<file path="src/rtl/noc_arb_pkg.sv">
// Shared definitions for the NoC output arbiter: port indices, output FSM
// states and the dimension-ordered (YX) route function.
package noc_arb_pkg;

   localparam int NPORTS = 5;

   localparam logic [2:0] PORT_N = 3'd0;
   localparam logic [2:0] PORT_S = 3'd1;
   localparam logic [2:0] PORT_W = 3'd2;
   localparam logic [2:0] PORT_E = 3'd3;
   localparam logic [2:0] PORT_L = 3'd4;

   // Widest coordinate the route function handles; narrower ones are zero-extended.
   localparam int MAX_COORD_W = 16;
   typedef logic [MAX_COORD_W-1:0] coord_t;

   typedef enum logic {
      ST_IDLE = 1'b0,
      ST_BUSY = 1'b1
   } out_state_t;

   // Resolve Y first, then X; a fully matching address ejects to the local port.
   function automatic logic [2:0] route_yx(input coord_t cur_x, input coord_t cur_y,
                                           input coord_t dst_x, input coord_t dst_y);
      if (dst_y > cur_y)      return PORT_N;
      else if (dst_y < cur_y) return PORT_S;
      else if (dst_x > cur_x) return PORT_E;
      else if (dst_x < cur_x) return PORT_W;
      else                    return PORT_L;
   endfunction

endpackage

</file>
<file path="src/rtl/noc_rr_out.sv">
// One output port's round-robin arbiter: IDLE/BUSY FSM, rotating pointer and,
// when NOC_ARB_GRANT_TIMEOUT_EN is defined, a hold counter forcing release.
//
// state   | meaning
// --------+-----------------------------------------------------------
// ST_IDLE | no grant held; picks first requester at index >= ptr
// ST_BUSY | grant held and frozen until release (or hold timeout)
module noc_rr_out
   import noc_arb_pkg::*;
#(
   parameter int MAX_HOLD = 16
) (
   input  logic              clk,
   input  logic              reset,
   input  logic [NPORTS-1:0] req,
   input  logic              rel_req,
   output logic [NPORTS-1:0] grant,
   output logic              timeout,
   output logic [NPORTS-1:0] clr
);

   out_state_t        state, state_nxt;
   logic [NPORTS-1:0] grant_nxt;
   logic [2:0]        ptr, ptr_nxt;
   logic [2:0]        win, win_nxt;
   logic [2:0]        pick_idx;
   logic              pick_found;
   logic              forced;
   logic              end_grant;

`ifdef NOC_ARB_GRANT_TIMEOUT_EN
   localparam int HOLD_W = (MAX_HOLD > 1) ? $clog2(MAX_HOLD) : 1;
   logic [HOLD_W-1:0] hold;

   assign forced = (state == ST_BUSY) && (hold == HOLD_W'(MAX_HOLD - 1));

   // Count consecutive BUSY cycles; restart whenever the grant ends.
   always_ff @(posedge clk) begin
      if (reset)                              hold <= '0;
      else if (state == ST_BUSY && !end_grant) hold <= hold + 1'b1;
      else                                    hold <= '0;
   end

   // A release arriving together with the timeout wins, so no pulse then.
   always_ff @(posedge clk) begin
      if (reset) timeout <= 1'b0;
      else       timeout <= forced && !rel_req;
   end
`else
   assign forced  = 1'b0;
   assign timeout = 1'b0;
`endif

   assign end_grant = (state == ST_BUSY) && (rel_req || forced);
   // The winner's next-hop entry is retired on the same edge the grant drops.
   assign clr       = end_grant ? grant : '0;

   // Rotating search for the first requester starting at ptr.
   always_comb begin
      pick_found = 1'b0;
      pick_idx   = '0;
      for (int k = 0; k < NPORTS; k++) begin
         int j;
         j = (int'(ptr) + k) % NPORTS;
         if (!pick_found && req[j]) begin
            pick_found = 1'b1;
            pick_idx   = 3'(j);
         end
      end
   end

   // Next-state and registered-output logic.
   always_comb begin
      state_nxt = state;
      grant_nxt = grant;
      ptr_nxt   = ptr;
      win_nxt   = win;
      case (state)
         ST_IDLE: begin
            if (pick_found) begin
               state_nxt = ST_BUSY;
               grant_nxt = NPORTS'(1) << pick_idx;
               win_nxt   = pick_idx;
            end
         end
         ST_BUSY: begin
            if (end_grant) begin
               state_nxt = ST_IDLE;
               grant_nxt = '0;
               ptr_nxt   = (win == 3'(NPORTS - 1)) ? 3'd0 : win + 3'd1;
            end
         end
         default: state_nxt = ST_IDLE;
      endcase
   end

   // State, grant, pointer and winner registers.
   always_ff @(posedge clk) begin
      if (reset) begin
         state <= ST_IDLE;
         grant <= '0;
         ptr   <= '0;
         win   <= '0;
      end else begin
         state <= state_nxt;
         grant <= grant_nxt;
         ptr   <= ptr_nxt;
         win   <= win_nxt;
      end
   end

endmodule

</file>
<file path="src/rtl/noc_arbiter_param.sv">
// Five-port NoC router arbiter: per-input YX next-hop registers feeding five
// independent round-robin output arbiters. Optional grant hold timeout is
// enabled with macro NOC_ARB_GRANT_TIMEOUT_EN.
module noc_arbiter_param
   import noc_arb_pkg::*;
#(
   parameter int COORD_W  = 4,
   parameter int MAX_HOLD = 16
) (
   input  logic                       clk,
   input  logic                       reset,
   input  logic [2*COORD_W-1:0]       router_addr_i,
   input  logic [NPORTS*2*COORD_W-1:0] hdr_addr_i,
   input  logic [NPORTS-1:0]          hdr_valid_i,
   input  logic [NPORTS-1:0]          release_i,
   output logic [NPORTS*NPORTS-1:0]   grant_o,
   output logic [NPORTS-1:0]          busy_o,
   output logic [NPORTS-1:0]          timeout_o
);

   localparam int AW = 2 * COORD_W;

   logic [NPORTS-1:0] nh_valid;
   logic [2:0]        nh_route  [NPORTS];
   logic [2:0]        hdr_route [NPORTS];
   logic [NPORTS-1:0] req_out   [NPORTS];
   logic [NPORTS-1:0] clr_out   [NPORTS];
   logic [NPORTS-1:0] clr_in;

   // Route each input's header; address layout is {X, Y}.
   always_comb begin
      for (int i = 0; i < NPORTS; i++) begin
         hdr_route[i] = route_yx(coord_t'(router_addr_i[AW-1:COORD_W]),
                                 coord_t'(router_addr_i[COORD_W-1:0]),
                                 coord_t'(hdr_addr_i[i*AW+COORD_W +: COORD_W]),
                                 coord_t'(hdr_addr_i[i*AW +: COORD_W]));
      end
   end

   // Fan next-hop entries out into per-output request vectors.
   always_comb begin
      for (int o = 0; o < NPORTS; o++) begin
         req_out[o] = '0;
         for (int i = 0; i < NPORTS; i++)
            req_out[o][i] = nh_valid[i] && (nh_route[i] == 3'(o));
      end
   end

   // Collect retire strobes from all outputs per input.
   always_comb begin
      clr_in = '0;
      for (int o = 0; o < NPORTS; o++)
         clr_in = clr_in | clr_out[o];
   end

   // Next-hop registers: load once per packet, hold until the winner is released.
   always_ff @(posedge clk) begin
      if (reset) begin
         nh_valid <= '0;
         for (int i = 0; i < NPORTS; i++) nh_route[i] <= '0;
      end else begin
         for (int i = 0; i < NPORTS; i++) begin
            if (clr_in[i]) begin
               nh_valid[i] <= 1'b0;
            end else if (hdr_valid_i[i] && !nh_valid[i]) begin
               nh_valid[i] <= 1'b1;
               nh_route[i] <= hdr_route[i];
            end
         end
      end
   end

   for (genvar o = 0; o < NPORTS; o++) begin : g_out
      noc_rr_out #(
         .MAX_HOLD (MAX_HOLD)
      ) u_out (
         .clk     (clk),
         .reset   (reset),
         .req     (req_out[o]),
         .rel_req (release_i[o]),
         .grant   (grant_o[o*NPORTS +: NPORTS]),
         .timeout (timeout_o[o]),
         .clr     (clr_out[o])
      );
      assign busy_o[o] = |grant_o[o*NPORTS +: NPORTS];
   end

endmodule

</file>
<file path="config.mk">
export PLATFORM = ihp-sg13g2
export DESIGN_NAME = noc_arbiter_param
export DESIGN_NICKNAME = d
export VERILOG_FILES = /design/src/rtl/noc_arb_pkg.sv /design/src/rtl/noc_rr_out.sv /design/src/rtl/noc_arbiter_param.sv
export SDC_FILE = /design/constraint.sdc
export NUM_CORES = 1
export LEC_CHECK = 0
export ABC_CLOCK_PERIOD_IN_PS = 4150
export BUFFER_PORTS_ARGS = -buffer_cell sg13g2_buf_2
export CAP_MARGIN = 15
export CORE_AREA = 24 24 156 224
export DETAILED_ROUTE_END_ITERATION = 6
export DIE_AREA = 0 0 180 248
export HOLD_SLACK_MARGIN = 0.1
export PLACE_DENSITY = 0.82
export SETUP_SLACK_MARGIN = 0.3
export SLEW_MARGIN = 40
export SYNTH_ARGS = -nofsm -noshare
export SYNTH_HDL_FRONTEND = slang
export SYNTH_HIERARCHICAL = 1
export SYNTH_SLANG_ARGS = --single-unit
</file>
<file path="constraint.sdc">
create_clock -name clk -period 4.15 [get_ports clk]
set_clock_uncertainty 0.15 [all_clocks]
set_input_delay 0.415 -clock clk [delete_from_list [all_inputs] [get_ports clk]]
set_output_delay 0.415 -clock clk [all_outputs]
set_load 0.005 [all_outputs]
</file>
==> summary.txt, run 1 <==
Cells and area
  – Final #Nets: ~1500
  – Antenna fix cells: 0
  – Final standard cell area without fillers: between 15000 and 20000 um^2
  – End-of-flow core utilization: 69.0%
  – Post-layout instance count excluding filler cells: 1467
  – Highest-count cells in the layout ignoring fill and taps: sg13g2_o21ai_1 (106), sg13g2_nand2_1 (103), sg13g2_nor2_1 (93)
  – Total area of multi-input combinational cells: about 11000 um^2
  – # fillers: 1392
  – Proportion of layout cells with a drive suffix above 1: under 10%
  – Area growth from synthesis to layout: 9.40%
  – FF/Latch Area: between 3000 and 4000 um^2
  – Most common cell after layout, fill and taps aside: sg13g2_o21ai_1

Detailed routing
  – First-iteration detailed-routing DRC count: around 960
  – Post-route Metal2 wirelength: approximately 20000 um
  – Number of nets still failing antenna checks after routing: 0
  – DRT Pass-1 Iters: 5
  – Overall via count from detail_route: 9842
  – Number of vias per cell after detailed routing: approximately 6.7
  – Detailed-routed wire length on Metal3: about 14000 um
  – Total length of routed Metal4 wires: roughly 3100 um
  – Detail-routed net length per standard cell: ~25 um
  – DRC errors left: 0
  – Total Routed Length: 36100 um

Synth
  – Synthesis-stage register bit count: 80
  – Post-Syn Area per Cell: approximately 13 um^2
  – Post-synthesis cell area: roughly 16000 um^2
  – Count of warnings emitted by yosys: 9
  – Post-synthesis instance total: 1283
  – Primary flip-flop cell chosen by synthesis mapping: sg13g2_dfrbpq_1
  – Number of distinct library cells after synthesis: 41
  – Sequential share of the synthesized area: between 20% and 30%

Global routing
  – Grt total ovfl: 0
  – Global-route wire length before repair: around 57000 um
  – Overall routing resource usage: between 10% and 20%
  – Number of antenna violations at the first check in global routing: 0
  – Largest net degree at the start of global routing: 17
  – Vias in the first global route: 8967

Die
  – Die span in y: 248 um
  – Count of inserted tapcells: 0
  – Die footprint: between 40000 and 50000 um^2
  – Width of the chip: about 180 um
  – Row Count: between 50 and 60
  – Core region area: between 20000 and 30000 um^2
  – Starting density of the core: a little over three fifths
  – Top-level I/O count: 95

Critical path
  – Startpoint class of the critical path: flip-flop
  – Critical Path RT: ~4.2 ns
  – Critical Path Max Stage Delay: 0.50 ns
  – Slowest stage cell on the critical path: sg13g2_nor4_1
  – Chain of cells forming the critical path: inv_1 -> nor4_1 -> inv_1 -> mux2_1 -> a221oi_1 -> or4_1 -> nand4_1 -> a221oi_1 -> nand3_1 -> o21ai_1
  – Worst Path Class, Setup: flip-flop to flip-flop
  – Data arrival time of the critical path: approximately 2.5 ns
  – Highest net fanout along the worst path: 8
  – Crit. End Element: flip-flop

STA
  – Setup Viol. Count Final: 0
  – Unrepaired setup endpoints after global routing: false
  – Final critical-path required period: 2.46 ns
  – Final max-slew violation count: 0
  – Max-slew headroom: ~76%
  – Min setup slack post-route: 1.69 ns
  – Tightest Pin Transition: 0.595 ns
  – Final worst-path cycle share: around 60%
  – Max-fanout violation count: 1
  – Setup TNS: 0 ns
  – Final hold slack: approximately 0.16 ns
  – F_max: about 410 MHz
  – Hold Violations, Final: 0

Power
  – Total internal power: 2.18 mW
  – Total power divided by cell area: 172 nW/um^2
  – Switching power share of the total: slightly below 30%
  – Final Power: approximately 3.1 mW
  – Relative contribution of sequential cells to total power: a little over two fifths
  – Switching component of the power: between 0.9 and 1 mW
  – Max IR drop VDD: 7.65 mV
  – Logic gate share of total power: approximately a third
  – Total leakage power: between 500 and 600 nW
  – Part of the total power dissipated in the clock network: between 20 and 30%

Clocking
  – Resized Gates After CTS: 0
  – Maximum clock path buffer count: 2
  – Cts hold-fix bufs: 0
  – H-tree Lvls: 4
  – Sink count of the clock tree: 80
  – Clock-pin slew on the worst setup and hold paths: around 0.030 ns
  – Clock root buffer: sg13g2_buf_8
  – Number of clock buffers inserted by TritonCTS: 17
  – CTS tree: done
  – Clock latency reported for the late side of the worst-skew pair: about 0.3 ns
  – Post-CTS setup-driven buffer insertion count: 0

Run
  – Total of max-cap violations: 0

Placed design
  – Cell area after placement: about 17000 um^2
  – Worst-case setup slack after placement: ~1.7 ns
  – Inst Count DP: around 1500
  – Placer congestion estimate: around 0.54
  – Half-perimeter wire length of the detailed placement result: a little under 30000 um
  – Port Buf Inserts: 89

Worst hold path
  – Type of the tightest min-delay check: flip-flop to flip-flop

Status
  – Violated checks: max-fanout violations
  – Result of the run: complete, but fails checks
[final timing paths]
kind / from / end / slack [ns] / cells after the start
worst max-delay path: nh_route[0][2] / g_out[4].u_out/grant[0] / 1.69 / 10
worst min-delay path: g_out[3].u_out/ptr[0] / g_out[3].u_out/ptr[0] / 0.16 / 2
worst max register to register: nh_route[0][2] / g_out[4].u_out/grant[0] / 1.69 / 10
worst min register to register: g_out[3].u_out/ptr[0] / g_out[3].u_out/ptr[0] / 0.16 / 2
[worst max-delay path, delay by kind of cell, from the launching register on]
family | cells | cell delay, ns
AND/OR/NAND/NOR | 4 | 1.00
AO/OA/AOI/OAI | 3 | 0.69
flip-flops | 1 | 0.20
buffers and inverters | 2 | 0.15
multiplexers | 1 | 0.14
[logic make-up after synthesis]
| kind of cell | count (synthesis) | synth area share, % |
|---|---|---|
| simple gates | 705 | 40.8 |
| xor+xnor | 37 | 3.28 |
| buf+inv | 132 | 8.82 |
| flops | 80 | 23.9 |
| compound gates | 270 | 16.9 |
| other cells | 11 | 0.488 |
| mux | 48 | 5.81 |
[synth_stat cells, types with 7 or more instances]
library cell,n,area share (%)
sg13g2_o21ai_1,106,5.9
sg13g2_nand2_1,103,4.6
sg13g2_nor2_1,93,4.1
sg13g2_and2_1,82,4.5
sg13g2_dfrbpq_1,80,24
sg13g2_nor2b_1,77,4.3
sg13g2_a21oi_1,72,4.0
sg13g2_nand3_1,60,3.3
sg13g2_nor3_1,57,3.2
sg13g2_inv_1,54,1.8
sg13g2_nand2b_1,46,2.5
sg13g2_mux2_1,44,4.9
sg13g2_a22oi_1,40,2.7
sg13g2_and3_1,38,2.9
sg13g2_nand4_1,31,2.1
sg13g2_buf_2,30,1.7
sg13g2_a221oi_1,27,2.4
sg13g2_nor4_1,27,1.8
sg13g2_xor2_1,26,2.3
sg13g2_or2_1,21,1.2
sg13g2_a21o_1,20,1.6
sg13g2_buf_1,20,0.89
sg13g2_nand3b_1,19,1.5
sg13g2_xnor2_1,11,0.98
sg13g2_and4_1,10,0.89
sg13g2_buf_16,10,2.8
sg13g2_nor4_2,9,1.2
sg13g2_nor3_2,8,0.80
sg13g2_or3_1,8,0.62
sg13g2_buf_4,7,0.62
[cell type report]
class	count	share of cell area, %
clock buffers	17	4.18
inverters	59	1.84
multi-input cells	1060	61.0
flip-flops and latches	80	21.9
tie cells	85	3.44
repair buffers	166	7.63
[power groups by stage]
stage | clock network, mW | registers [mW] | logic [mW]
2_1_floorplan | 0 | 1.27 | 0.779
3_3_place_gp | 0 | 1.30 | 0.926
3_5_place_dp | 0 | 1.30 | 0.946
4_1_cts | 0.835 | 1.29 | 0.953
5_1_grt | 0.864 | 1.30 | 1.07
6_report | 0.825 | 1.29 | 0.966
[registers in the layout (all words and copies together), names as in the netlist]
| register | count |
|---|---|
| g_out.u_out/state | 5 |
| g_out.u_out/ptr | 15 |
| g_out.u_out/win | 15 |
| nh_valid | 5 |
| g_out.u_out/grant | 25 |
| nh_route | 15 |
[per-layer routing]
layer   part of all wire, %  track usage (%)
Metal5                    0                0
Metal4                  8.5            0.580
Metal2                   54             30.9
Metal3                   38             13.5
No activity file was read; power rests on OpenSTA's default activity.
==> run 2, diff against run 1 <==
Settings changed: ABC_AREA set to 1, ABC_CLOCK_PERIOD_IN_PS 4150 to 2000, CORE_AREA 24 24 156 224 to 24 24 158 227, DIE_AREA 0 0 180 248 to 0 0 182 251, PLACE_DENSITY 0.82 to 0.77.
Clock period 4.15 ns to 2 ns, I/O delays scaled along.
==> run 2 against run 1 <==
Effect of this change: the run still ends with max-fanout violations unresolved; critical path type unchanged; combinational power increased to 3.7 times the previous value; die area increased by 2.3%; critical endpoint is now g_out[1].u_out/grant[2]; sequential share of layout area decreased by 2.0 points; largest cell class unchanged.
==> summary.txt, run 2 <==
STA
  – Final hold slack: approximately 0.12 ns
  – Final worst-path cycle share: 95.7%
  – Max-fanout violation count: 1
  – Tightest Pin Transition: about 0.23 ns
  – Unrepaired setup endpoints after global routing: true
  – F_max: approximately 520 MHz
  – Max-slew headroom: 90.9%
  – Final max-slew violation count: 0
  – Hold Violations, Final: 0
  – Setup Viol. Count Final: 0
  – Final critical-path required period: roughly 1.9 ns

Cells and area
  – Final standard cell area without fillers: 20000 um^2
  – Biggest register: g_out.u_out/grant
  – Max reg flops: 25
  – Area growth from synthesis to layout: 36.0%
  – End-of-flow core utilization: approximately three quarters
  – Highest-count cells in the layout ignoring fill and taps: sg13g2_nand2_1 (278), sg13g2_buf_1 (235), sg13g2_inv_1 (146)
  – Most common cell after layout, fill and taps aside: sg13g2_nand2_1
  – Proportion of layout cells with a drive suffix above 1: 25.7%
  – Antenna fix cells: 0
  – Final #Nets: approximately 1900

Critical path
  – Critical Path RT: between 2 and 2.5 ns
  – Worst setup path startpoint: g_out[1].u_out/ptr[2]
  – Worst-case reg-to-reg path depth: 17
  – Setup slack of the most critical reg-to-reg path: ~0.085 ns
  – Highest net fanout along the worst path: 6
  – Data arrival time of the critical path: 1.94 ns
  – Worst Path Class, Setup: flip-flop to flip-flop
  – Critical register-to-register path endpoint: g_out[1].u_out/grant[2]
  – Critical R2R Launch: g_out[1].u_out/ptr[2]
  – Startpoint class of the critical path: flip-flop
  – Crit. End Element: flip-flop

Detailed routing
  – Detail-routed net length per standard cell: about 22 um
  – Number of nets still failing antenna checks after routing: 0
  – Number of vias per cell after detailed routing: slightly below 6
  – Overall via count from detail_route: ~11000
  – DRC errors left: 0
  – First-iteration detailed-routing DRC count: around 960
  – DRT Pass-1 Iters: 5
  – Total Routed Length: around 40000 um

Synth
  – Library cell occupying the most area in the post-synthesis netlist: sg13g2_dfrbpq_1
  – Dominant cells by area after synthesis: sg13g2_dfrbpq_1 (27%), sg13g2_nand2_1 (17%), sg13g2_nor2_1 (8.4%)
  – Post-Syn Area per Cell: 10.6 um^2
  – Sequential share of the synthesized area: 26.6%
  – Synthesis-stage register bit count: 80
  – Area share of the leading cell type in the synthesized netlist: between 20% and 30%
  – Primary flip-flop cell chosen by synthesis mapping: sg13g2_dfrbpq_1
  – Post-synthesis instance total: roughly 1400
  – Top cells by count, synth: sg13g2_nand2_1 (342), sg13g2_inv_1 (184), sg13g2_nor2_1 (171), sg13g2_nand3_1 (101), sg13g2_a21oi_1 (94)
  – Dominant cell by count in the synthesized netlist: sg13g2_nand2_1
  – Count of warnings emitted by yosys: 9
  – Post-synthesis cell area: 14700 um^2
  – Number of distinct library cells after synthesis: 33

Worst hold path
  – Hold depth: 6
  – Type of the tightest min-delay check: input pin to flip-flop
  – Hold path startpoint: hdr_addr_i[28]
  – Hold Crit Endpoint: nh_route[0][11]

Clocking
  – Clock-pin slew on the worst setup and hold paths: roughly 0.03 ns
  – CTS tree: done
  – H-tree Lvls: 4
  – Clock root buffer: sg13g2_buf_8
  – Clock latency reported for the late side of the worst-skew pair: approximately 0.30 ns
  – Maximum clock path buffer count: 2
  – Number of clock buffers inserted by TritonCTS: 17
  – Sink count of the clock tree: 80

Power
  – Max IR drop VDD: approximately 13 mV
  – Final Power: 8.26 mW
  – Total power divided by cell area: between 400 and 500 nW/um^2
  – Total leakage power: about 560 nW

Die
  – Row Count: between 50 and 60
  – Die footprint: about 46000 um^2
  – Starting density of the core: 54.9%
  – Width of the chip: about 180 um
  – Die span in y: 251 um
  – Count of inserted tapcells: 0
  – Core region area: about 27000 um^2
  – Top-level I/O count: 95

Placed design
  – Port Buf Inserts: 89
  – Cell area after placement: approximately 16000 um^2
  – Half-perimeter wire length of the detailed placement result: ~27000 um
  – Placer congestion estimate: 0.573

Status
  – Violated checks: max-fanout violations
  – Result of the run: complete, but fails checks

Global routing
  – Largest net degree at the start of global routing: 17
  – Global-route wire length before repair: ~60000 um
  – Vias in the first global route: approximately 9400
  – Grt total ovfl: 0
  – Overall routing resource usage: around 11%
  – Number of antenna violations at the first check in global routing: 0

Run
  – Total of max-cap violations: 0
-- run 2: kinds of logic after synthesis --
logic type	count (synthesis)	synth area share [%]
and+or+nand+nor	878	49.7
buffers and inverters	208	9.33
AOI/OAI and AO/OA	185	11.7
DFF	80	26.6
xor gates and xnor gates	21	2.07
other	11	0.542
-- run 2: report_power, final --
part / internal [mW] / switching (mW)
Clock: 1.28 / 0.596
Combinational: 1.52 / 2.06
Sequential: 2.58 / 0.218
-- run 2: how the worst max path moves through the flow --
stage	to	slack [ns]	cells past startpoint
final	g_out[1].u_out/grant[2]	0.09	17
after global placement	g_out[1].u_out/grant[0]	0.01	15
after detailed placement	g_out[1].u_out/grant[0]	-0.02	16
after global routing	g_out[1].u_out/grant[3]	-0.02	18
after CTS	g_out[0].u_out/grant[0]	0.23	14
after floorplan	g_out[0].u_out/grant[3]	0.30	17
-- run 2: what timing repair did --
action,4_1_cts,5_1_grt
gates resized for setup,163,114
pin swaps,66,88
endpoints found under the hold margin,19,0
setup buffers,125,84
hold buffers,15,0
endpoints found under the setup margin,42,45
gates cloned,0,0
-- run 2: worst max-delay path, cell delays in order, from the launching register on --
cell and delay (ns):
sg13g2_dfrbpq_2 0.21, sg13g2_inv_4 0.04, sg13g2_nand2_2 0.04, sg13g2_nand3_1 0.05
sg13g2_buf_4 0.10, sg13g2_buf_8 0.07, sg13g2_nand3_1 0.10, sg13g2_a21oi_1 0.11
sg13g2_nand2_1 0.08, sg13g2_nand2_2 0.07, sg13g2_nand2_2 0.08, sg13g2_nor2b_2 0.10
sg13g2_nand2_2 0.08, sg13g2_nor2_2 0.09, sg13g2_nor2_2 0.07, sg13g2_nor2_2 0.15
sg13g2_nor2_2 0.10, sg13g2_nor3_2 0.09
-- run 2: cell type report --
class,instances,area [um^2]
Multi-Input combinational cell,1084,10200
Timing Repair Buffer,369,3170
Tie cell,85,617
Inverter,194,1190
Fill cell,1275,6810
Sequential cell,80,3970
Clock buffer,32,858
-- run 2: routing by layer --
layer / track usage [%] / vias up / wire [um]
Metal1: - / 5295 / -
Metal2: 31.1 / 4823 / 20300
Metal3: 13.9 / 792 / 14400
Metal4: 0.915 / 12 / 5340
Metal5: 0 / - / 48
-- run 2: stage by stage --
stage | TNS [ns] | setup WS, ns | std cells
2_1_floorplan | 0 | 0.302 | 1457
3_3_place_gp | 0 | 0.0119 | 1588
3_5_place_dp | -0.0334 | -0.0243 | 1588
4_1_cts | 0 | 0.231 | 1760
5_1_grt | -0.0975 | -0.0232 | 1844
6_report | 0 | 0.0853 | 1844
==> run 3, diff against run 2 <==
Settings changed: CORE_AREA 24 24 158 227 to 24 24 155 222, DIE_AREA 0 0 182 251 to 0 0 179 246, PLACE_DENSITY 0.77 to 0.76, SYNTH_HIERARCHICAL 1 to not set.
==> run 3 against run 2 <==
Effect of this change: the run ends with max-fanout violations, negative setup slack unresolved; wire length shrank 2.3%; worst hold slack improved by 0.010 ns; first-iteration DRC count decreased by 13%; critical path depth down 2; via count is 5.4% lower; die area shrank 3.6%; flip-flop and latch count stayed put; fmax down 4.6%; largest cell class unchanged; largest power group unchanged; highest routed layer unchanged.
==> summary.txt, run 3 <==
Clocking
  – H-tree Lvls: 4
  – Clock-pin slew on the worst setup and hold paths: 0.03 ns
  – Sink count of the clock tree: 80
  – Clock latency reported for the late side of the worst-skew pair: 0.31 ns
  – Clock root buffer: sg13g2_buf_8
  – Number of clock buffers inserted by TritonCTS: 17
  – Maximum clock path buffer count: 2
  – CTS tree: done

Detailed routing
  – Detailed-routed wire length on Metal3: 14100 um
  – Number of nets still failing antenna checks after routing: 0
  – Overall via count from detail_route: approximately 10000
  – Total Routed Length: between 30000 and 40000 um
  – Detail-routed net length per standard cell: approximately 23 um
  – DRC errors left: 0
  – Total length of routed Metal4 wires: around 5000 um
  – First-iteration detailed-routing DRC count: roughly 840
  – DRT Pass-1 Iters: 5
  – Number of vias per cell after detailed routing: approximately 5.9
  – Post-route Metal2 wirelength: about 20000 um

Power
  – Total power divided by cell area: ~480 nW/um^2
  – Total internal power: a little under 6 mW
  – Total leakage power: roughly 510 nW
  – Max IR drop VDD: roughly 19 mV
  – Relative contribution of sequential cells to total power: 31.6%
  – Final Power: about 9.4 mW
  – Logic gate share of total power: 48.5%
  – Part of the total power dissipated in the clock network: between 15 and 20%
  – Switching component of the power: roughly 3.5 mW
  – Switching power share of the total: a little under two fifths

Placed design
  – Cell area after placement: around 15000 um^2
  – Port Buf Inserts: approximately 90
  – Half-perimeter wire length of the detailed placement result: 26200 um
  – Worst-case setup slack after placement: between 0.0005 and 0.0006 ns
  – Placer congestion estimate: around 0.55

Synth
  – Sequential share of the synthesized area: between 20% and 30%
  – Mux cell area share after synthesis: 0%
  – Xor and xnor fraction of the mapped netlist area: ~1.4%
  – Post-synthesis instance total: about 1300
  – Top cells by count, synth: sg13g2_nand2_1 (261), sg13g2_inv_1 (161), sg13g2_nor2_1 (159), sg13g2_a21oi_1 (110), sg13g2_nand3_1 (105)
  – Simple-Gate Fraction of Synth Area: between 40% and 50%
  – Post-Syn Area per Cell: between 10 and 15 um^2
  – Library cell occupying the most area in the post-synthesis netlist: sg13g2_dfrbpq_1
  – Primary flip-flop cell chosen by synthesis mapping: sg13g2_dfrbpq_1
  – Number of distinct library cells after synthesis: 35
  – Post-synthesis cell area: 13700 um^2
  – Dominant combinational cell family by area after synthesis: simple AND/OR/NAND/NOR gates
  – Dominant cells by area after synthesis: sg13g2_dfrbpq_1 (29%), sg13g2_nand2_1 (14%), sg13g2_nor2_1 (8.4%)
  – Synthesis-stage register bit count: 80
  – Compound-Gate Fraction of Synth Area: around 14%
  – Dominant cell by count in the synthesized netlist: sg13g2_nand2_1
  – Area share of the leading cell type in the synthesized netlist: 28.5%
  – Count of warnings emitted by yosys: 1

STA
  – Final worst-path cycle share: 100%
  – Unrepaired setup endpoints after global routing: true
  – Tightest Pin Transition: 0.281 ns
  – Max-fanout violation count: 1
  – Final critical-path required period: roughly 2.0 ns
  – Min setup slack post-route: -0.00643 ns
  – Final max-slew violation count: 0
  – Setup Viol. Count Final: 2
  – Hold Violations, Final: 0
  – F_max: between 400 and 500 MHz
  – Max-slew headroom: 88.8%
  – Setup TNS: -0.00903 ns

Die
  – Die footprint: 44000 um^2
  – Count of inserted tapcells: 0
  – Width of the chip: approximately 180 um
  – Starting density of the core: approximately 55%
  – Row Count: between 50 and 60
  – Die span in y: about 250 um
  – Top-level I/O count: 95
  – Core region area: roughly 25000 um^2

Critical path
  – Data arrival time of the critical path: 2.03 ns
  – Category of cells accounting for the largest share of critical-path delay: simple AND/OR/NAND/NOR gates
  – Crit path depth: 15
  – Worst path bufs/invs: 3
  – Worst Path Class, Setup: flip-flop to flip-flop
  – Startpoint class of the critical path: flip-flop
  – Highest net fanout along the worst path: 6
  – Slowest stage cell on the critical path: sg13g2_dfrbpq_2
  – Chain of cells forming the critical path: buf_1 -> nor2_1 -> nor2_2 -> nand3_1 -> nand2_1 -> nand2_2 -> nand3_1 -> buf_1 -> nor3_2 -> nand2b_2 -> nand2_2 -> inv_2 -> nor2_2 -> nand2_1 -> a21oi_2
  – Worst-case reg-to-reg path depth: 15
  – Critical Path RT: 2.03 ns
  – Crit. End Element: flip-flop
  – Critical Path Max Stage Delay: 0.22 ns

Cells and area
  – Max reg flops: 25
  – Biggest register: g_out.u_out.grant
  – Final #Nets: around 1800
  – Proportion of layout cells with a drive suffix above 1: around 29%
  – Area growth from synthesis to layout: 41.2%
  – Final standard cell area without fillers: a little under 20000 um^2
  – Most common cell after layout, fill and taps aside: sg13g2_buf_1
  – Highest-count cells in the layout ignoring fill and taps: sg13g2_buf_1 (245), sg13g2_nand2_1 (182), sg13g2_buf_2 (130)
  – End-of-flow core utilization: slightly below 80%
  – # fillers: between 1000 and 1500
  – Antenna fix cells: 0

Worst hold path
  – Hold depth: 6
  – Type of the tightest min-delay check: input pin to flip-flop

Global routing
  – Largest net degree at the start of global routing: 17
  – Grt total ovfl: 0
  – Vias in the first global route: a little over 9000
  – Number of antenna violations at the first check in global routing: 0
  – Global-route wire length before repair: 57400 um
  – Overall routing resource usage: between 10% and 20%

Run
  – Total of max-cap violations: 0

Status
  – Violated checks: max-fanout violations, negative setup slack
  – Result of the run: complete, but fails checks
==> run 3: through the flow <==
step / instances / hold WS [ns]
4_1_cts: 1674 / 0.111
3_5_place_dp: 1451 / 0.169
6_report: 1736 / 0.130
2_1_floorplan: 1337 / 0.138
3_3_place_gp: 1451 / 0.157
5_1_grt: 1736 / 0.113
==> run 3: power groups by stage <==
| stage | clock network [mW] | logic (mW) | registers (mW) |
|---|---|---|---|
| 3_3_place_gp | 0 | 2.88 | 2.92 |
| 2_1_floorplan | 0 | 2.18 | 2.82 |
| 5_1_grt | 1.96 | 4.94 | 2.99 |
| 3_5_place_dp | 0 | 2.92 | 2.93 |
| 4_1_cts | 1.88 | 3.66 | 2.93 |
| 6_report | 1.86 | 4.54 | 2.96 |
==> run 3: cells by family (layout without fill, tap and decap cells) <==
group	after synthesis	after routing
AOI/OAI and AO/OA	204	204
xor gates and xnor gates	13	13
buffers and inverters	214	613
DFF	80	80
other	2	85
and+or+nand+nor	741	741
==> run 3: timing repair <==
action                                 4_1_cts  5_1_grt
hold buffers                                26        0
setup endpoints to repair                   54       57
setup buffers                              165       62
pin swaps                                   94      101
resized for setup                          149      165
endpoints found under the hold margin       27        0
==> run 3: worst paths after layout <==
check | startpoint | end | slack [ns]
worst max-delay path | g_out[4].u_out.ptr[2] | g_out[4].u_out.grant[1] | -0.006
worst min-delay path | hdr_addr_i[16] | nh_route[0][7] | 0.13
worst max register to register | g_out[4].u_out.ptr[2] | g_out[4].u_out.grant[1] | -0.006
worst min register to register | nh_route[0][2] | nh_route[0][2] | 0.18
==> run 3: per-layer routing <==
metal   track usage, %  up-vias  part of all wire [%]
Metal1               -     4984                     -
Metal2            30.5     4592                    51
Metal3            14.7      746                    36
Metal4            1.04        7                    13
Metal5               0        -                  0.11
==> run 3: cell type report <==
class,count,area (um^2),share of cell area [%]
Timing Repair Buffer,409,3700,19.1
Tie cell,85,617,3.18
Multi-Input combinational cell,958,9170,47.3
Clock buffer,32,858,4.43
Inverter,172,1080,5.55
Sequential cell,80,3970,20.5
==> run 3: worst min-delay path: stages <==
cell and delay [ns]:
sg13g2_buf_2 0.06, sg13g2_a21oi_1 0.05, sg13g2_nor2b_2 0.08, sg13g2_buf_1 0.07
sg13g2_nand3_1 0.04, sg13g2_o21ai_1 0.04
